The PDK used here is IHP SG13G2 with a modified .lib file: the timing, capacitance and power values were changed, while the .lef, .gds and wire RC files are unchanged. All results below are for the modified .lib, and differ from what the original PDK gives.

--- config.mk ---
export PLATFORM = ihp-sg13g2
export DESIGN_NAME = spi_master_ctrl
export DESIGN_NICKNAME = d
export VERILOG_FILES = /design/src/rtl/spi_master_ctrl.sv
export SDC_FILE = /design/constraint.sdc
export NUM_CORES = 1
export LEC_CHECK = 0
export BUFFER_PORTS_ARGS = -buffer_cell sg13g2_buf_2
export CORE_MARGIN = 24
export CORE_UTILIZATION = 40
export CTS_CLUSTER_DIAMETER = 80
export DETAILED_ROUTE_END_ITERATION = 8
export HOLD_SLACK_MARGIN = 0.03
export LIB_FILES = /design/modified/sg13g2_stdcell_typ_1p20V_25C.lib
export PLACE_DENSITY_LB_ADDON = 0.1
export SLEW_MARGIN = 20
export SYNTH_ARGS = -nofsm -noshare
export SYNTH_HDL_FRONTEND = slang
export SYNTH_SLANG_ARGS = --single-unit
--- constraint.sdc ---
create_clock -name clk -period 6.3 [get_ports clk]
set_input_delay 0.63 -clock clk [delete_from_list [all_inputs] [get_ports clk]]
set_output_delay 0.63 -clock clk [all_outputs]
set_load 0.02 [all_outputs]
--- src/rtl/spi_master_ctrl.sv ---
// -----------------------------------------------------------------------------
// spi_master_ctrl
// Single-byte SPI master, mode 0 (sclk idles low, data sampled on the rising
// edge, changed on the falling edge), MSB first.
//
// Parameters
//   CLK_DIV  clk cycles per sclk half-period (1..255)
//   SS_GAP   clk cycles ss stays high between frames (1..255)
//
// Ports
//   clk      system clock, all state changes on its rising edge
//   rst      asynchronous active-low reset
//   start    frame request, only honoured in IDLE
//   tx_data  byte to send; captured at the cycle start is accepted
//   miso     serial data from the slave
//   sclk     SPI clock
//   mosi     serial data to the slave
//   ss       active-low slave select
//   busy     high from frame start until the FSM returns to IDLE
//   done     one-cycle pulse on the cycle ss rises
//   rx_data  last received byte, updated only together with done
// -----------------------------------------------------------------------------
module spi_master_ctrl #(
    parameter int CLK_DIV = 2,
    parameter int SS_GAP  = 2
) (
    input  logic       clk,
    input  logic       rst,
    input  logic       start,
    input  logic [7:0] tx_data,
    input  logic       miso,
    output logic       sclk,
    output logic       mosi,
    output logic       ss,
    output logic       busy,
    output logic       done,
    output logic [7:0] rx_data
);

    typedef enum logic [2:0] {
        IDLE,
        SETUP,
        XFER,
        HOLD,
        GAP
    } state_t;

    localparam logic [7:0] HALF_RELOAD = 8'(CLK_DIV - 1);
    // The cycle ss rises and the first IDLE cycle both count toward the
    // high time of ss, so GAP itself lasts SS_GAP-1 cycles. That lets a start
    // sampled in the first non-busy cycle give exactly SS_GAP cycles of ss high.
    localparam logic [7:0] GAP_RELOAD  = 8'((SS_GAP >= 2) ? (SS_GAP - 2) : 0);

    state_t      state_reg;
    logic [7:0]  half_cnt_reg;
    logic [2:0]  bit_cnt_reg;
    logic [7:0]  gap_cnt_reg;
    logic [7:0]  tx_sr_reg;
    logic [7:0]  rx_sr_reg;
    logic        sclk_reg;
    logic        mosi_reg;
    logic        ss_reg;
    logic        busy_reg;
    logic        done_reg;
    logic [7:0]  rx_data_reg;

    always_ff @(posedge clk or negedge rst) begin
        if (!rst) begin
            state_reg    <= IDLE;
            half_cnt_reg <= 8'd0;
            bit_cnt_reg  <= 3'd0;
            gap_cnt_reg  <= 8'd0;
            tx_sr_reg    <= 8'd0;
            rx_sr_reg    <= 8'd0;
            sclk_reg     <= 1'b0;
            mosi_reg     <= 1'b0;
            ss_reg       <= 1'b1;
            busy_reg     <= 1'b0;
            done_reg     <= 1'b0;
            rx_data_reg  <= 8'd0;
        end else begin
            done_reg <= 1'b0;
            case (state_reg)
                IDLE: begin
                    if (start) begin
                        state_reg    <= SETUP;
                        tx_sr_reg    <= tx_data;
                        mosi_reg     <= tx_data[7];
                        ss_reg       <= 1'b0;
                        busy_reg     <= 1'b1;
                        half_cnt_reg <= HALF_RELOAD;
                        bit_cnt_reg  <= 3'd0;
                    end
                end

                // First half-period with ss low: slave sees bit 7 before the
                // first rising edge.
                SETUP: begin
                    if (half_cnt_reg == 8'd0) begin
                        sclk_reg     <= 1'b1;
                        rx_sr_reg    <= {rx_sr_reg[6:0], miso};
                        half_cnt_reg <= HALF_RELOAD;
                        state_reg    <= XFER;
                    end else begin
                        half_cnt_reg <= half_cnt_reg - 8'd1;
                    end
                end

                XFER: begin
                    if (half_cnt_reg == 8'd0) begin
                        half_cnt_reg <= HALF_RELOAD;
                        sclk_reg     <= ~sclk_reg;
                        if (sclk_reg) begin
                            // Falling edge: advance the bit counter; the
                            // eighth fall (wrap from 7) ends the data phase
                            // with mosi left on bit 0.
                            bit_cnt_reg <= bit_cnt_reg + 3'd1;
                            if (bit_cnt_reg == 3'd7) begin
                                state_reg <= HOLD;
                            end else begin
                                tx_sr_reg <= {tx_sr_reg[6:0], 1'b0};
                                mosi_reg  <= tx_sr_reg[6];
                            end
                        end else begin
                            rx_sr_reg <= {rx_sr_reg[6:0], miso};
                        end
                    end else begin
                        half_cnt_reg <= half_cnt_reg - 8'd1;
                    end
                end

                HOLD: begin
                    if (half_cnt_reg == 8'd0) begin
                        ss_reg      <= 1'b1;
                        mosi_reg    <= 1'b0;
                        done_reg    <= 1'b1;
                        rx_data_reg <= rx_sr_reg;
                        if (SS_GAP > 1) begin
                            state_reg   <= GAP;
                            gap_cnt_reg <= GAP_RELOAD;
                        end else begin
                            state_reg <= IDLE;
                            busy_reg  <= 1'b0;
                        end
                    end else begin
                        half_cnt_reg <= half_cnt_reg - 8'd1;
                    end
                end

                GAP: begin
                    if (gap_cnt_reg == 8'd0) begin
                        state_reg <= IDLE;
                        busy_reg  <= 1'b0;
                    end else begin
                        gap_cnt_reg <= gap_cnt_reg - 8'd1;
                    end
                end

                default: state_reg <= IDLE;
            endcase
        end
    end

    assign sclk    = sclk_reg;
    assign mosi    = mosi_reg;
    assign ss      = ss_reg;
    assign busy    = busy_reg;
    assign done    = done_reg;
    assign rx_data = rx_data_reg;

endmodule

--- ihp-sg13g2_excerpts/config.mk ---
# From ihp-sg13g2/config.mk (excerpt)
# A value set with ?= is a default, which the design's own settings replace.
export DONT_USE_CELLS += \
sg13g2_lgcp_1 \
sg13g2_sighold \
sg13g2_slgcp_1 \
sg13g2_dfrbp_2
export CORE_MARGIN ?= 17.5
export PLACE_DENSITY ?= 0.65
export MIN_ROUTING_LAYER    ?= Metal2
export MAX_ROUTING_LAYER    ?= Metal5
--- ihp-sg13g2_excerpts/tech.lef ---
# From ihp-sg13g2/lef/sg13g2_tech.lef (excerpt)
LAYER Metal2
  TYPE ROUTING ;
  DIRECTION VERTICAL ;
  PITCH 0.48 ;
  WIDTH 0.20 ;
END Metal2
LAYER Metal3
  TYPE ROUTING ;
  DIRECTION HORIZONTAL ;
  PITCH 0.42 ;
  WIDTH 0.20 ;
END Metal3
LAYER Metal4
  TYPE ROUTING ;
  DIRECTION VERTICAL ;
  PITCH 0.48 ;
  WIDTH 0.20 ;
END Metal4
LAYER Metal5
  TYPE ROUTING ;
  DIRECTION HORIZONTAL ;
  PITCH 0.42 ;
  WIDTH 0.20 ;
END Metal5
# From ihp-sg13g2/lef/sg13g2_stdcell.lef (excerpt)
SITE CoreSite
  CLASS CORE ;
  SIZE 0.48 BY 3.78 ;
END CoreSite
--- ihp-sg13g2_excerpts/setRC.tcl ---
# From ihp-sg13g2/setRC.tcl (excerpt)
# Resistance in kohm and capacitance in pF, per um of wire. Final timing uses extracted values instead.
set_layer_rc -layer Metal2 -resistance 2.53519E-03 -capacitance 1.69121E-04
set_layer_rc -layer Metal3 -resistance 1.54329E-03 -capacitance 1.82832E-04
set_layer_rc -layer Metal4 -resistance 6.31424E-04 -capacitance 1.66454E-04
set_layer_rc -layer Metal5 -resistance 6.84051E-04 -capacitance 8.57431E-05
set_wire_rc -signal -resistance 2.07259E-03 -capacitance 1.73072E-04
set_wire_rc -clock -resistance 2.48603E-03 -capacitance 1.44812E-04
--- ihp-sg13g2_excerpts/modified/cells.lib ---
/* modified .lib: these are not the original PDK's values */
/* An excerpt, not the whole library; the values are the modified ones that the flow read. It holds,
   for a selection of cell families, the type with the most total area after synthesis of run 1. It
   also covers part of the worst setup path after layout of run 1. Delay tables are given for some
   arcs of that path, cut to the rows and columns near its slews and loads. Where several tables fit
   an arc's edges, the slowest sets its delay; tables that set no delay on this path are left out.
   The other tables are samples, cut to their first index points. Other cells, attributes and tables
   are omitted. */
/* /design/modified/sg13g2_stdcell_typ_1p20V_25C.lib (modified) */
library (sg13g2_stdcell_typ_1p20V_25C) {
  delay_model : table_lookup;
  capacitive_load_unit (1,pf);
  leakage_power_unit : "1pW";
  time_unit : "1ns";
  voltage_unit : "1V";
  nom_voltage : 1.2;
  power_lut_template (POWER_7x7ds1) {
    variable_1 : input_transition_time;
    variable_2 : total_output_net_capacitance;
  }
  lu_table_template (TIMING_DELAY_7x7ds1) {
    variable_1 : input_net_transition;
    variable_2 : total_output_net_capacitance;
  }
  power_lut_template (passive_POWER_7x1ds1) {
    variable_1 : input_transition_time;
  }
  cell (sg13g2_a221oi_1) {
    area : 14.5152;
    cell_leakage_power : 110.499;
    pin (Y) {
      direction : "output";
      function : "!((A1*A2)+(B1*B2)+C1)";
      max_capacitance : 0.3;
      timing () {
        related_pin : "A2";
        timing_sense : negative_unate;
        timing_type : combinational;
        when : "(A1 * B1 * !B2 * !C1)";
        cell_rise (TIMING_DELAY_7x7ds1) {
          index_1 ("0.174, 0.3294");
          index_2 ("0.001, 0.0234, 0.039");
          values ( \
            "0.174533, 0.384419, 0.526204", \
            "0.206234, 0.428005, 0.571451" \
          );
        }
      }
      internal_power () {
        related_pin : "C1";
        rise_power (POWER_7x7ds1) {
          index_1 ("0.0186, 0.0966, 0.174");
          index_2 ("0.001, 0.0234, 0.039");
          values ( \
            "0.00383201, 0.0041533, 0.00415437", \
            "0.00368468, 0.00390757, 0.00394313", \
            "0.00382308, 0.00391266, 0.00388195" \
          );
        }
      }
    }
    pin (A1) {
      direction : "input";
      capacitance : 0.00237324;
      rise_capacitance : 0.002353;
      fall_capacitance : 0.00239348;
    }
    pin (A2) {
      direction : "input";
      capacitance : 0.00240198;
      rise_capacitance : 0.00244061;
      fall_capacitance : 0.00236335;
    }
    pin (B1) {
      direction : "input";
      capacitance : 0.00233962;
      rise_capacitance : 0.00233297;
      fall_capacitance : 0.00234628;
    }
    pin (B2) {
      direction : "input";
      capacitance : 0.00241647;
      rise_capacitance : 0.0024682;
      fall_capacitance : 0.00236475;
    }
    pin (C1) {
      direction : "input";
      capacitance : 0.00228472;
      rise_capacitance : 0.0023467;
      fall_capacitance : 0.00222274;
    }
  }
  cell (sg13g2_and2_1) {
    area : 9.072;
    cell_leakage_power : 108.712;
    pin (X) {
      direction : "output";
      function : "(A*B)";
      max_capacitance : 0.3;
      timing () {
        related_pin : "A";
        timing_sense : positive_unate;
        timing_type : combinational;
        cell_rise (TIMING_DELAY_7x7ds1) {
          index_1 ("0.0186, 0.0966");
          index_2 ("0.001, 0.0234, 0.039");
          values ( \
            "0.0954684, 0.194518, 0.25745", \
            "0.141822, 0.242273, 0.305096" \
          );
        }
      }
    }
    pin (A) {
      direction : "input";
      capacitance : 0.00223745;
      rise_capacitance : 0.00223905;
      fall_capacitance : 0.00223585;
    }
    pin (B) {
      direction : "input";
      capacitance : 0.00223179;
      rise_capacitance : 0.00227876;
      fall_capacitance : 0.00218481;
    }
  }
  cell (sg13g2_buf_1) {
    area : 7.2576;
    cell_leakage_power : 65.087;
    pin (X) {
      direction : "output";
      function : "A";
      max_capacitance : 0.3;
      timing () {
        related_pin : "A";
        timing_sense : positive_unate;
        timing_type : combinational;
        cell_fall (TIMING_DELAY_7x7ds1) {
          index_1 ("0.174, 0.3294");
          index_2 ("0.001, 0.0234, 0.039, 0.0648");
          values ( \
            "0.184487, 0.286062, 0.347413, 0.448201", \
            "0.232269, 0.340531, 0.401716, 0.502616" \
          );
        }
      }
    }
    pin (A) {
      direction : "input";
      capacitance : 0.00199178;
      rise_capacitance : 0.0020176;
      fall_capacitance : 0.00196596;
    }
  }
  cell (sg13g2_dfrbpq_1) {
    area : 48.9888;
    cell_leakage_power : 352.256;
    pin (Q) {
      direction : "output";
      function : "IQ";
      max_capacitance : 0.3;
      timing () {
        related_pin : "CLK";
        timing_sense : non_unate;
        timing_type : rising_edge;
        cell_fall (TIMING_DELAY_7x7ds1) {
          index_1 ("0.0186, 0.0966");
          index_2 ("0.001, 0.0234");
          values ( \
            "0.274627, 0.37223", \
            "0.341571, 0.439398" \
          );
        }
      }
    }
    pin (CLK) {
      direction : "input";
      capacitance : 0.00229883;
      rise_capacitance : 0.00246456;
      fall_capacitance : 0.00210549;
      internal_power () {
        rise_power (passive_POWER_7x1ds1) {
          index_1 ("0.0186, 0.0966, 0.174");
          values ( \
            "0.0169016, 0.0163106, 0.016351" \
          );
        }
      }
    }
    pin (D) {
      direction : "input";
      capacitance : 0.00117828;
      rise_capacitance : 0.00116991;
      fall_capacitance : 0.00118667;
    }
    pin (RESET_B) {
      direction : "input";
      capacitance : 0.00422193;
      rise_capacitance : 0.00423017;
      fall_capacitance : 0.00421506;
    }
    ff (IQ,IQN) {
      clear : "RESET_B'";
      clocked_on : "CLK";
      next_state : "D";
    }
  }
  cell (sg13g2_inv_1) {
    area : 5.4432;
    cell_leakage_power : 53.5527;
    pin (Y) {
      direction : "output";
      function : "!(A)";
      max_capacitance : 0.3;
      timing () {
        related_pin : "A";
        timing_sense : negative_unate;
        timing_type : combinational;
        cell_rise (TIMING_DELAY_7x7ds1) {
          index_1 ("0.0186, 0.0966, 0.174");
          index_2 ("0.001, 0.0234");
          values ( \
            "0.0320809, 0.132439", \
            "0.0621401, 0.198711", \
            "0.0771565, 0.251207" \
          );
        }
      }
    }
    pin (A) {
      direction : "input";
      capacitance : 0.00278143;
      rise_capacitance : 0.00283162;
      fall_capacitance : 0.00273124;
    }
  }
  cell (sg13g2_mux2_1) {
    area : 18.144;
    cell_leakage_power : 216.778;
    pin (X) {
      direction : "output";
      function : "(!S*A0)+(S*A1)";
      max_capacitance : 0.3;
      timing () {
        related_pin : "S";
        timing_sense : negative_unate;
        timing_type : combinational;
        when : "(A0 * !A1)";
        cell_fall (TIMING_DELAY_7x7ds1) {
          index_1 ("0.3294, 0.6408, 1.263");
          index_2 ("0.001, 0.0234, 0.039");
          values ( \
            "0.273014, 0.353511, 0.397794", \
            "0.327469, 0.407995, 0.452394", \
            "0.40289, 0.484292, 0.528644" \
          );
        }
      }
      internal_power () {
        related_pin : "S";
        rise_power (POWER_7x7ds1) {
          index_1 ("0.0186, 0.0966");
          index_2 ("0.001, 0.0234, 0.039");
          values ( \
            "0.00934907, 0.00974109, 0.00976942", \
            "0.00925499, 0.00962713, 0.00968728" \
          );
        }
      }
    }
    pin (A0) {
      direction : "input";
      capacitance : 0.00208541;
      rise_capacitance : 0.00211726;
      fall_capacitance : 0.00205356;
    }
    pin (A1) {
      direction : "input";
      capacitance : 0.00216346;
      rise_capacitance : 0.00219518;
      fall_capacitance : 0.00213174;
    }
    pin (S) {
      direction : "input";
      capacitance : 0.00378773;
      rise_capacitance : 0.00382244;
      fall_capacitance : 0.00375302;
    }
  }
  cell (sg13g2_nand3_1) {
    area : 9.072;
    pin (Y) {
      direction : "output";
      function : "!(A*B*C)";
      max_capacitance : 0.3;
      timing () {
        related_pin : "C";
        timing_sense : negative_unate;
        timing_type : combinational;
        cell_fall (TIMING_DELAY_7x7ds1) {
          index_1 ("0.174, 0.3294");
          index_2 ("0.001, 0.0234");
          values ( \
            "0.145838, 0.365267", \
            "0.179944, 0.431326" \
          );
        }
      }
    }
    pin (A) {
      direction : "input";
      capacitance : 0.00262059;
      rise_capacitance : 0.00265332;
      fall_capacitance : 0.00258786;
    }
    pin (B) {
      direction : "input";
      capacitance : 0.00273864;
      rise_capacitance : 0.00283457;
      fall_capacitance : 0.0026427;
    }
    pin (C) {
      direction : "input";
      capacitance : 0.00271104;
      rise_capacitance : 0.00282123;
      fall_capacitance : 0.00260086;
    }
  }
  cell (sg13g2_nand4_1) {
    area : 10.8864;
    cell_leakage_power : 41.2073;
    pin (Y) {
      direction : "output";
      function : "!(A*B*C*D)";
      max_capacitance : 0.3;
    }
    pin (A) {
      direction : "input";
      capacitance : 0.00261264;
      rise_capacitance : 0.00264125;
      fall_capacitance : 0.00258402;
    }
    pin (B) {
      direction : "input";
      capacitance : 0.00273941;
      rise_capacitance : 0.00282735;
      fall_capacitance : 0.00265146;
    }
    pin (C) {
      direction : "input";
      capacitance : 0.00275645;
      rise_capacitance : 0.00285596;
      fall_capacitance : 0.00265695;
    }
    pin (D) {
      direction : "input";
      capacitance : 0.0027294;
      rise_capacitance : 0.00284036;
      fall_capacitance : 0.00261845;
    }
  }
  cell (sg13g2_nor2_1) {
    area : 7.2576;
    cell_leakage_power : 52.2418;
    pin (Y) {
      direction : "output";
      function : "!(A+B)";
      max_capacitance : 0.3;
    }
    pin (A) {
      direction : "input";
      capacitance : 0.00316231;
      rise_capacitance : 0.00313267;
      fall_capacitance : 0.00319195;
    }
    pin (B) {
      direction : "input";
      capacitance : 0.00303582;
      rise_capacitance : 0.00311248;
      fall_capacitance : 0.00295915;
    }
  }
  cell (sg13g2_nor3_1) {
    area : 9.072;
    pin (Y) {
      direction : "output";
      function : "!(A+B+C)";
      max_capacitance : 0.3;
      timing () {
        related_pin : "A";
        timing_sense : negative_unate;
        timing_type : combinational;
        cell_rise (TIMING_DELAY_7x7ds1) {
          index_1 ("0.0186, 0.0966");
          index_2 ("0.001, 0.0234");
          values ( \
            "0.117453, 0.421671", \
            "0.15658, 0.463566" \
          );
        }
      }
    }
    pin (A) {
      direction : "input";
      capacitance : 0.00313142;
      rise_capacitance : 0.00308894;
      fall_capacitance : 0.00317389;
    }
    pin (B) {
      direction : "input";
      capacitance : 0.00314315;
      rise_capacitance : 0.00313316;
      fall_capacitance : 0.00315316;
    }
    pin (C) {
      direction : "input";
      capacitance : 0.00301471;
      rise_capacitance : 0.00309523;
      fall_capacitance : 0.00293419;
    }
  }
  cell (sg13g2_o21ai_1) {
    area : 9.072;
    cell_leakage_power : 110.177;
    pin (Y) {
      direction : "output";
      function : "!((A1+A2)*B1)";
      max_capacitance : 0.3;
      timing () {
        related_pin : "A1";
        timing_sense : negative_unate;
        timing_type : combinational;
        cell_rise (TIMING_DELAY_7x7ds1) {
          index_1 ("0.0186, 0.0966");
          index_2 ("0.001, 0.0234, 0.039");
          values ( \
            "0.070852, 0.237045, 0.350843", \
            "0.101069, 0.271394, 0.385492" \
          );
        }
      }
    }
    pin (A1) {
      direction : "input";
      capacitance : 0.00323669;
      rise_capacitance : 0.00332561;
      fall_capacitance : 0.00314776;
    }
    pin (A2) {
      direction : "input";
      capacitance : 0.00320698;
      rise_capacitance : 0.00338644;
      fall_capacitance : 0.00302751;
    }
    pin (B1) {
      direction : "input";
      capacitance : 0.00308124;
      rise_capacitance : 0.00316764;
      fall_capacitance : 0.00299485;
    }
  }
  cell (sg13g2_or2_1) {
    area : 9.072;
    cell_leakage_power : 66.6391;
    pin (X) {
      direction : "output";
      function : "(A+B)";
      max_capacitance : 0.3;
      timing () {
        related_pin : "A";
        timing_sense : positive_unate;
        timing_type : combinational;
        cell_rise (TIMING_DELAY_7x7ds1) {
          index_1 ("0.0186, 0.0966, 0.174");
          index_2 ("0.001, 0.0234");
          values ( \
            "0.059185, 0.128458", \
            "0.0982069, 0.168029", \
            "0.123372, 0.194107" \
          );
        }
      }
    }
    pin (A) {
      direction : "input";
      capacitance : 0.0017775;
      rise_capacitance : 0.0017707;
      fall_capacitance : 0.0017843;
    }
    pin (B) {
      direction : "input";
      capacitance : 0.00165393;
      rise_capacitance : 0.00169125;
      fall_capacitance : 0.00161659;
    }
  }
  cell (sg13g2_xor2_1) {
    area : 14.5152;
    cell_leakage_power : 114.587;
    pin (X) {
      direction : "output";
      function : "(A^B)";
      max_capacitance : 0.3;
      timing () {
        related_pin : "A";
        timing_sense : non_unate;
        timing_type : combinational;
        cell_rise (TIMING_DELAY_7x7ds1) {
          index_1 ("0.0186, 0.0966");
          index_2 ("0.001, 0.0234");
          values ( \
            "0.073995, 0.24024", \
            "0.110048, 0.281946" \
          );
        }
      }
    }
    pin (A) {
      direction : "input";
      capacitance : 0.00448131;
      rise_capacitance : 0.00453465;
      fall_capacitance : 0.00442797;
    }
    pin (B) {
      direction : "input";
      capacitance : 0.00400578;
      rise_capacitance : 0.00406908;
      fall_capacitance : 0.00394247;
    }
  }
}
(results with the modified .lib)
[The excerpt's cells in the synthesized netlist of run 1]
Instances and area
  dfrbpq_1: count 50, total area 2449.4 um2
  mux2_1: count 32, total area 580.6 um2
  a221oi_1: count 10, total area 145.2 um2
  inv_1: count 24, total area 130.6 um2
  nand4_1: count 12, total area 130.6 um2
  o21ai_1: count 14, total area 127.0 um2
  nor2_1: count 16, total area 116.1 um2
  nor3_1: count 9, total area 81.6 um2
  nand3_1: count 8, total area 72.6 um2
  or2_1: count 7, total area 63.5 um2
  buf_1: count 6, total area 43.5 um2
  and2_1: count 4, total area 36.3 um2
  xor2_1: count 1, total area 14.5 um2
  types not in the excerpt (16): count 52, total area 566.0 um2
  total: count 245, total area 4557.7 um2

[Worst setup path after layout of run 1, arc by arc]
Loads are pin plus wire capacitance. Wire resistance can move a delay away from a plain table lookup.
Launch
  path kind: register to register
  clock arrival at the launching flip-flop: 0.4268 ns
Arcs
  dfrbpq_1: pins CLK to Q, transitions rise to fall, input wire delay 0.0000 ns, input transition 0.0782 ns, load capacitance 0.0132 pF, cell delay 0.3790 ns
  nor3_1: pins A to Y, transitions fall to rise, input wire delay 0.0001 ns, input transition 0.0868 ns, load capacitance 0.0128 pF, cell delay 0.3124 ns
  nand3_1: pins C to Y, transitions rise to fall, input wire delay 0.0001 ns, input transition 0.2946 ns, load capacitance 0.0133 pF, cell delay 0.3065 ns
  buf_1: pins A to X, transitions fall to fall, input wire delay 0.0001 ns, input transition 0.2470 ns, load capacitance 0.0366 pF, cell delay 0.3627 ns
  a221oi_1: pins A2 to Y, transitions fall to rise, input wire delay 0.0010 ns, input transition 0.2102 ns, load capacitance 0.0373 pF, cell delay 0.5211 ns
  mux2_1: pins S to X, transitions rise to fall, input wire delay 0.0007 ns, input transition 0.5310 ns, load capacitance 0.0044 pF, cell delay 0.3204 ns
At the end point
  data arrival time: 2.6310 ns
  required time: 6.5367 ns
  slack: 3.9056 ns

(results with the modified .lib)
==> run summary, run 1 <==
Leak = 279 nW
Max-fanout violation count = 0
Worst EP arrival = 2.63 ns
Metal2 WL = 3630 um
Minimum clock period = 2.39 ns
Worst slew pin tran = 0.531 ns
Worst min-delay path class = primary input to register
Fillers = 649
Syn Nets = 257
DRC viols = 0
Cell Pwr Density = 238 mW/mm^2
Mean number of vias per cell = 6.40
Area of the multi-input gates = 0.00188 sq mm
Cts bufs inserted = 9
CTS tree = done
Number of routed nets with antenna violations = 0
Crit-path leading delay family = simple AND/OR/NAND/NOR gates
Sink Count = 50
Critical path cell sequence = nor3_1, nand3_1, buf_1, a221oi_1, mux2_1
Initial antenna violation count = 0
WHS Path Cells = 3
Antenna fix cells = 0
Gr ovfl total = 0
Final period util = 38.0%
Worst slack, placed = 3.89 ns
Slew HR = 78.8%
TAP cells = 0
Largest net degree at the start of global routing = 9
Io pins = 25
Register area = 0.00245 sq mm
Synth warn = 1
Worst reg2reg path depth = 5
CTS Hold Bufs = 0
Starting DRT DRC Count = 136
First-pass GRT wire length = 11800 um
Final wirelength = 7260 um
Setup Skew = 0.0123 ns
Initial core utilization = 41.9%
Die area = 0.0239 sq mm
Max-Cap Viols = 0
Hold Path Sink = tx_sr_reg[0]$_DFFE_PN0P_
Synth Register Bits = 50
Achievable frequency = 418 MHz
Die height = 155 um
R2r setup slk = 3.91 ns
Postcts setup bufs = 0
Routed length on Metal4 = 73 um
Number of H-tree levels = 3
Min-delay src = tx_data[0]
Critical path class = register to register
Status = finished clean
Total track usage = 4.35%
Setup slack after layout = 3.91 ns
DR pass1 iterations = 4
CP endpoint kind = register
Die width = 155 um
Hpwl dp = 5420 um
CORE AREA = 0.0109 sq mm
Clock transition at the registers of the reported paths = 0.08 ns
Resize count post-CTS = 0
Final RePlAce weighted congestion = 0.487
VDD IR max = 0.00177 V
Max layer used = Metal4
Average size of a mapped cell = 18.6 sq um
Clock Latency Late Sink = 0.44 ns
Final TNS setup = 0 ns
Final Hold Fails = 0
Share of layout cells above drive strength 1 = 15.1%
Netlist cell types = 29
FP Rows = 27
Root Driver = buf_4
Worst Path Buf+Inv = 1
Vias in the first global route = 2002
Register area share after synthesis = 53.7%
Largest buffer count on any clock path = 2
Final setup violation count = 0
RSZ-0062 raised after global routing = no
Area growth, synth to finish = 9.28%
Metal3 WL = 3560 um
Final nets = 299
Final Max Tran Viols = 0
Crit start category = register
IO Port Bufs = 24
CP max stage delay = 0.52 ns
Synthesized area = 0.00456 sq mm
Critical Path RT = 6.54 ns
Worst path slowest cell = a221oi_1
Worst-path fanout max = 8
FF-to-FF Start = half_cnt_reg[5]$_DFFE_PN0P_
Per-cell routed wire length = 24.9 um
Syn Inst Count = 245
Vias = 1863
End of the worst register-to-register path = tx_sr_reg[6]$_DFFE_PN0P_
cell usage after synthesis:
cell,n,area share (%)
nand2_1,12,1.9
nand3b_1,2,0.56
nand2b_1,5,1.0
nand3_1,8,1.6
buf_8,1,0.52
o21ai_1,14,2.8
xor2_1,1,0.32
a221oi_1,10,3.2
buf_1,6,0.96
a21o_1,3,0.84
nor3_2,3,1.1
and3_1,2,0.56
nor3_1,9,1.8
nor4_1,3,0.72
dfrbpq_1,50,54
a22oi_1,3,0.71
mux2_2,1,0.44
mux2_1,32,13
a21oi_1,10,2.0
and2_1,4,0.80
inv_1,24,2.9
or4_2,1,0.36
nor2_1,16,2.5
or2_1,7,1.4
or4_1,2,0.64
or3_1,1,0.28
buf_4,2,0.64
nor2b_1,1,0.20
nand4_1,12,2.9
per-layer routing:
metal / vias to the layer above / track usage, %
Metal1: 1004 / -
Metal2: 838 / 9.72
Metal3: 21 / 7.84
Metal4: 0 / 0
Metal5: - / 0
how the worst max path moves through the flow:
stage,start,endpoint,slack (ns),cells past startpoint
finish,half_cnt_reg[5]$_DFFE_PN0P_,tx_sr_reg[6]$_DFFE_PN0P_,3.91,5
global route,half_cnt_reg[5]$_DFFE_PN0P_,tx_sr_reg[6]$_DFFE_PN0P_,3.68,5
CTS,half_cnt_reg[5]$_DFFE_PN0P_,tx_sr_reg[5]$_DFFE_PN0P_,3.89,5
detailed placement,rst,rx_data[1]$_DFFE_PN0P_,3.89,4
global placement,rst,rx_data[1]$_DFFE_PN0P_,3.88,4
floorplan,half_cnt_reg[0]$_DFFE_PN0P_,rx_sr_reg[1]$_DFFE_PN0P_,4.32,5
layout make-up:
type | count | area share (%)
flip-flops and latches | 50 | 49.2
multi-input cells | 162 | 37.8
repair buffers | 40 | 6.70
clock buffers | 15 | 3.72
inverters | 24 | 2.62
kinds of logic (layout without fill, tap and decap cells):
logic type      count (synthesis)  in the layout  synth area share, %
simple gates                   88             88                 18.3
xor+xnor                        1              1                0.318
mux                            33             33                 13.2
flops                          50             50                 53.7
buf+inv                        33             79                 4.98
compound gates                 40             40                 9.51
layout by cell type (no fill, tap or decap):
cell,n
nor3_2,3
nand4_1,12
mux2_1,32
nor2_1,16
buf_2,30
nand3_1,8
or3_1,1
a21oi_1,10
nor4_1,3
or4_1,2
inv_1,24
nor3_1,9
nand2b_1,5
a22oi_1,3
a221oi_1,10
nand3b_1,2
or2_1,7
nand2_1,12
and3_1,2
o21ai_1,14
xor2_1,1
buf_1,16
buf_4,9
nor2b_1,1
dfrbpq_1,50
and2_1,4
a21o_1,3
or4_2,1
mux2_2,1
report_power, final:
group | internal, W | total [W] | switching (W)
Sequential | 0.000805 | 0.000836 | 0.0000312
Clock | 0.0000721 | 0.000135 | 0.0000622
Combinational | 0.000110 | 0.000215 | 0.000105
Total | 0.000986 | 0.00118 | 0.000198
metrics by stage:
stage / hold WS, ns / area [sq um] / total power (W) / cells / util (%)
CTS: 0.434 / 4980 / 0.00119 / 291 / 45.8
global placement: 0.481 / 4800 / 0.00107 / 276 / 44.1
detailed placement: 0.484 / 4800 / 0.00107 / 276 / 44.1
finish: 0.458 / 4980 / 0.00118 / 291 / 45.8
global route: 0.410 / 4980 / 0.00124 / 291 / 45.8
floorplan: 0.459 / 4560 / 0.00101 / 245 / -
worst register-to-register path, delay by kind of cell (launching register included):
family,cells,stage delay (ns)
multiplexers,1,0.32
buffers and inverters,1,0.36
flip-flops,1,0.38
AND/OR/NAND/NOR,2,0.62
AO/OA/AOI/OAI,1,0.52
Note: power is estimated with default switching activity, not from simulation.
==> run 2: changes to the inputs <==
==> constraint.sdc (replaced) <==
create_clock -name clk -period 2.1 [get_ports clk]
set_input_delay 0.21 -clock clk [delete_from_list [all_inputs] [get_ports clk]]
set_output_delay 0.21 -clock clk [all_outputs]
set_load 0.02 [all_outputs]
(results with the modified .lib)
==> run 2 against run 1 <==
  * Via count is 2.7% higher
  * Combinational power grew to 3.1 times the previous value
  * Global-route usage hardly changed
  * Cell count is 5.5% higher
  * Routed wire length hardly changed
  * Power grew to 3.0 times the previous value
  * Sequential share of layout area is 1.8 points lower
  * Register-to-register slack worse by 3.7 ns
  * Die area stayed put
  * Setup slack worse by 3.7 ns
  * Non-clock buffer count is 16 higher
  * Critical path type unchanged
==> run summary, run 2 (synthesis gave the netlist of run 1 again) <==
Leak = 272 nW
Final non-filler cell total = 307
Slew HR = 81.3%
Mean number of vias per cell = 6.23
Initial antenna violation count = 0
Per-cell routed wire length = 23.6 um
Final Hold Fails = 0
Largest buffer count on any clock path = 2
Sink Count = 50
Status = finished clean
Number of H-tree levels = 3
Commonest non-fill, non-tap cell in the layout = dfrbpq_1
Io pins = 25
Worst slew pin tran = 0.468 ns
Metal2 global-route usage = 10.4%
Critical path cell sequence = buf_1, nor2_1, nand2_1, a221oi_1, buf_8, mux2_1
Critical path class = register to register
First-pass GRT wire length = 11800 um
Achievable frequency = 522 MHz
CP max stage delay = 0.43 ns
TAP cells = 0
Worst-path fanout max = 7
Initial core utilization = 41.9%
Share of layout cells above drive strength 1 = 16.9%
Number of routed nets with antenna violations = 0
Most Used Layer, Global Route = Metal2
CP endpoint kind = register
Starting DRT DRC Count = 94
Hpwl dp = 5490 um
Total track usage = 4.31%
Final period util = 91.2%
GR Util Metal4 = 0%
Root Driver = buf_4
VDD IR max = 0.00479 V
Minimum clock period = 1.91 ns
RSZ-0062 raised after global routing = no
Clock Latency Late Sink = 0.43 ns
Worst min-delay path class = primary input to register
Die height = 155 um
Clock transition at the registers of the reported paths = 0.09 ns
Most frequent cells in the layout = dfrbpq_1, buf_2, mux2_1
CTS tree = done
Metal3 GRT Util = 7.18%
Area growth, synth to finish = 13.5%
Crit start category = register
Die width = 155 um
DR pass1 iterations = 4
Final wirelength = 7250 um
Final TNS setup = 0 ns
Gr ovfl total = 0
Pwr Total = 0.00359 W
FP Rows = 27
# placed instances = 286
CORE AREA = 0.0109 sq mm
Worst hold slack = 0.152 ns
Crit-path leading delay family = buffers and inverters
Cell Pwr Density = 694 mW/mm^2
Vias in the first global route = 1976
Max-Cap Viols = 0
Final Max Tran Viols = 0
Vias = 1914
Worst path slowest cell = dfrbpq_1
Antenna fix cells = 0
Max-fanout violation count = 0
Final setup violation count = 0
Worst EP arrival = 2.15 ns
Final nets = 315
Cts bufs inserted = 9
Final RePlAce weighted congestion = 0.489
Die area = 0.0239 sq mm
Worst Path Buf+Inv = 2
DRC viols = 0
Largest net degree at the start of global routing = 9
Critical Path RT = 2.33 ns
IO Port Bufs = 24
Setup Skew = 0.00830 ns
## run 2: per-layer routing
| metal | routed length, um | part of all wire, % |
|---|---|---|
| Metal5 | 0 | 0 |
| Metal4 | 149 | 2.1 |
| Metal3 | 3430 | 47 |
| Metal2 | 3670 | 51 |
## run 2: what timing repair did
item,CTS,global route
hold endpoints to repair,1,1
setup buffers,1,3
pin swaps,2,2
gates resized for setup,0,2
setup endpoints to repair,8,26
hold buffers,1,1
## run 2: power by group
part           internal, W  switching [W]  total (W)
combinational     0.000358       0.000315   0.000673
clock             0.000216       0.000189   0.000405
sequential         0.00241      0.0000970    0.00251
total              0.00299       0.000601    0.00359
## run 2: path summary, 6_finish.rpt
path	endpoint	slack, ns	from	depth (start not counted)
max	tx_sr_reg[2]$_DFFE_PN0P_	0.19	state_reg[0]$_DFFE_PN0P_	6
min	mosi$_DFFE_PN0P_	0.15	tx_data[7]	4
max reg2reg	tx_sr_reg[2]$_DFFE_PN0P_	0.19	state_reg[0]$_DFFE_PN0P_	6
min reg2reg	ss$_DFFE_PN1P_	0.52	ss$_DFFE_PN1P_	2
max in group asynchronous	rx_data[7]$_DFFE_PN0P_	1.13	rst	3
min in group asynchronous	gap_cnt_reg[1]$_DFFE_PN0P_	0.24	rst	1
## run 2: through the flow
stage / utilization (%) / area, sq um / worst slack [ns]
finish: 47.6 / 5170 / 0.185
global route: 47.6 / 5170 / 0.00197
CTS: 47.0 / 5110 / 0.000985
detailed placement: 44.9 / 4890 / -0.00901
global placement: 44.9 / 4890 / -0.00510
floorplan: - / 4560 / 0.121
## run 2: final cells by class
cell class	instances	area (sq um)
clock buffers	15	185
fillers	643	5700
inverters	24	131
multi-input cells	162	1880
flip-flops and latches	50	2450
repair buffers	56	526
## run 2: tightest hold or removal path, delay by kind of cell
| family | cells | cell delay [ns] |
|---|---|---|
| and+or+nand+nor | 1 | 0.05 |
| AOI/OAI and AO/OA | 1 | 0.05 |
| buffers and inverters | 1 | 0.10 |
| muxes | 1 | 0.13 |
==> run 3: changes to the inputs <==
==> constraint.sdc (replaced) <==
create_clock -name clk -period 2.24 [get_ports clk]
set_input_delay 0.224 -clock clk [delete_from_list [all_inputs] [get_ports clk]]
set_output_delay 0.224 -clock clk [all_outputs]
set_load 0.02 [all_outputs]
(results with the modified .lib)
==> run 3 against run 2 <==
  * Power shrank 6.2%
  * Non-clock buffer count shrank 6
  * Die area is the same
  * Hold slack gained 0.012 ns
  * Sequential share of layout area grew 0.44 points
  * Core utilization shrank 0.43 points
  * Sequential cell count is the same
  * Setup slack gained 0.033 ns
  * Clock power shrank 6.2%
  * Sequential power shrank 6%
  * Critical path type unchanged
  * Largest power group unchanged
==> run summary, run 3 (synthesis gave the netlist of run 1 again) <==
Final wirelength = 7480 um
Worst slack, placed = -0.00626 ns
Setup Skew = 0.00994 ns
Number of H-tree levels = 3
CTS tree = done
Worst Path Buf+Inv = 1
First-pass GRT wire length = 12300 um
Io pins = 25
Cell Pwr Density = 657 mW/mm^2
Commonest non-fill, non-tap cell in the layout = dfrbpq_1
FF-to-FF Start = half_cnt_reg[0]$_DFFE_PN0P_
Worst reg2reg path depth = 5
Max-Cap Viols = 0
End of the worst register-to-register path = tx_sr_reg[2]$_DFFE_PN0P_
Setup slack after layout = 0.218 ns
Worst EP arrival = 2.26 ns
CP max stage delay = 0.45 ns
FP Rows = 27
RSZ-0062 raised after global routing = no
Min-delay src = tx_data[7]
Sink Count = 50
IO Port Bufs = 24
Most frequent cells in the layout = dfrbpq_1, buf_2, mux2_1
Largest buffer count on any clock path = 2
Die width = 155 um
Worst slew pin tran = 0.483 ns
Critical path cell sequence = nor3_2, nand3_1, a221oi_1, buf_8, mux2_1
Status = finished clean
Per-cell routed wire length = 24.9 um
Worst-path fanout max = 7
Final Max Tran Viols = 0
VDD IR max = 0.00557 V
Initial core utilization = 41.9%
Hpwl dp = 5710 um
Largest net degree at the start of global routing = 9
Total track usage = 4.48%
Hold Path Sink = mosi$_DFFE_PN0P_
Die height = 155 um
Critical Path RT = 2.48 ns
DR pass1 iterations = 4
Mean number of vias per cell = 6.24
Minimum clock period = 2.02 ns
Achievable frequency = 495 MHz
Final period util = 90.3%
Final RePlAce weighted congestion = 0.487
Antenna fix cells = 0
Slew HR = 80.7%
Critical path class = register to register
Number of routed nets with antenna violations = 0
TAP cells = 0
Vias in the first global route = 2037
CORE AREA = 0.0109 sq mm
Final nets = 309
Root Driver = buf_4
Clock transition at the registers of the reported paths = 0.08 ns
Worst path slowest cell = dfrbpq_1
Pwr Total = 0.00337 W
R2r setup slk = 0.22 ns
Gr ovfl total = 0
WHS Path Cells = 4
Cts bufs inserted = 9
Leak = 276 nW
Crit start category = register
Share of layout cells above drive strength 1 = 16.6%
Die area = 0.0239 sq mm
Final setup violation count = 0
Starting DRT DRC Count = 130
Clock Latency Late Sink = 0.43 ns
Final Hold Fails = 0
Crit-path leading delay family = simple AND/OR/NAND/NOR gates
Area growth, synth to finish = 12.5%
CP endpoint kind = register
Core Util, Final = 47.1%
DRC viols = 0
Fillers = 631
Worst min-delay path class = primary input to register
Initial antenna violation count = 0
Max-fanout violation count = 0
Vias = 1879
-- run 3: worst max path at each step --
stage	startpoint	to	slack (ns)	cells after the start
6_report	half_cnt_reg[0]$_DFFE_PN0P_	tx_sr_reg[2]$_DFFE_PN0P_	0.22	5
4_1_cts	half_cnt_reg[0]$_DFFE_PN0P_	rx_sr_reg[7]$_DFFE_PN0P_	0.07	4
3_5_place_dp	half_cnt_reg[0]$_DFFE_PN0P_	tx_sr_reg[6]$_DFFE_PN0P_	-0.006	4
2_1_floorplan	half_cnt_reg[0]$_DFFE_PN0P_	rx_sr_reg[1]$_DFFE_PN0P_	0.26	5
3_3_place_gp	half_cnt_reg[5]$_DFFE_PN0P_	tx_sr_reg[2]$_DFFE_PN0P_	0.16	4
5_1_grt	state_reg[1]$_DFFE_PN0P_	rx_data[4]$_DFFE_PN0P_	0.008	4
-- run 3: final cells by class --
class / count / area, sq um / share of cell area [%]
clock buffers: 15 / 185 / 3.61
inverters: 24 / 131 / 2.55
multi-input cells: 162 / 1880 / 36.7
flip-flops and latches: 50 / 2450 / 47.8
repair buffers: 50 / 479 / 9.35
-- run 3: power breakdown --
part	switching, W	total, W	internal, W
Sequential	0.0000923	0.00236	0.00226
Clock	0.000177	0.000380	0.000203
Combinational	0.000301	0.000632	0.000331
-- run 3: metal layers --
metal   wire length (um)  part of all wire, %  vias to the layer above  global-route usage, %
Metal5                 0                    0                        -                      0
Metal4                68                 0.91                        0                      0
Metal3              3590                   48                       15                   7.62
Metal2              3820                   51                      839                   10.6
Metal1                 -                    -                     1025                      -
-- run 3: worst register-to-register path, stage delays in order (launching register included) --
cell and delay [ns]:
dfrbpq_1 0.45, nor3_2 0.29, nand3_1 0.40, a221oi_1 0.26
buf_8 0.24, mux2_1 0.20
-- run 3: timing repair --
action,4_1_cts,5_1_grt
gates cloned,0,0
pin swaps,1,1
resized for setup,0,1
hold buffers,1,1
setup buffers,1,1
endpoints found under the hold margin,1,1
endpoints found under the setup margin,6,9
-- run 3: stage by stage --
| stage | cells | TNS [ns] | hold slack [ns] | instance area (sq um) |
|---|---|---|---|---|
| floorplan | 245 | 0 | 0.373 | 4560 |
| global placement | 282 | 0 | 0.475 | 4860 |
| detailed placement | 282 | -0.0102 | 0.487 | 4860 |
| CTS | 299 | 0 | 0.0458 | 5080 |
| global route | 301 | 0 | 0.143 | 5130 |
| finish | 301 | 0 | 0.164 | 5130 |
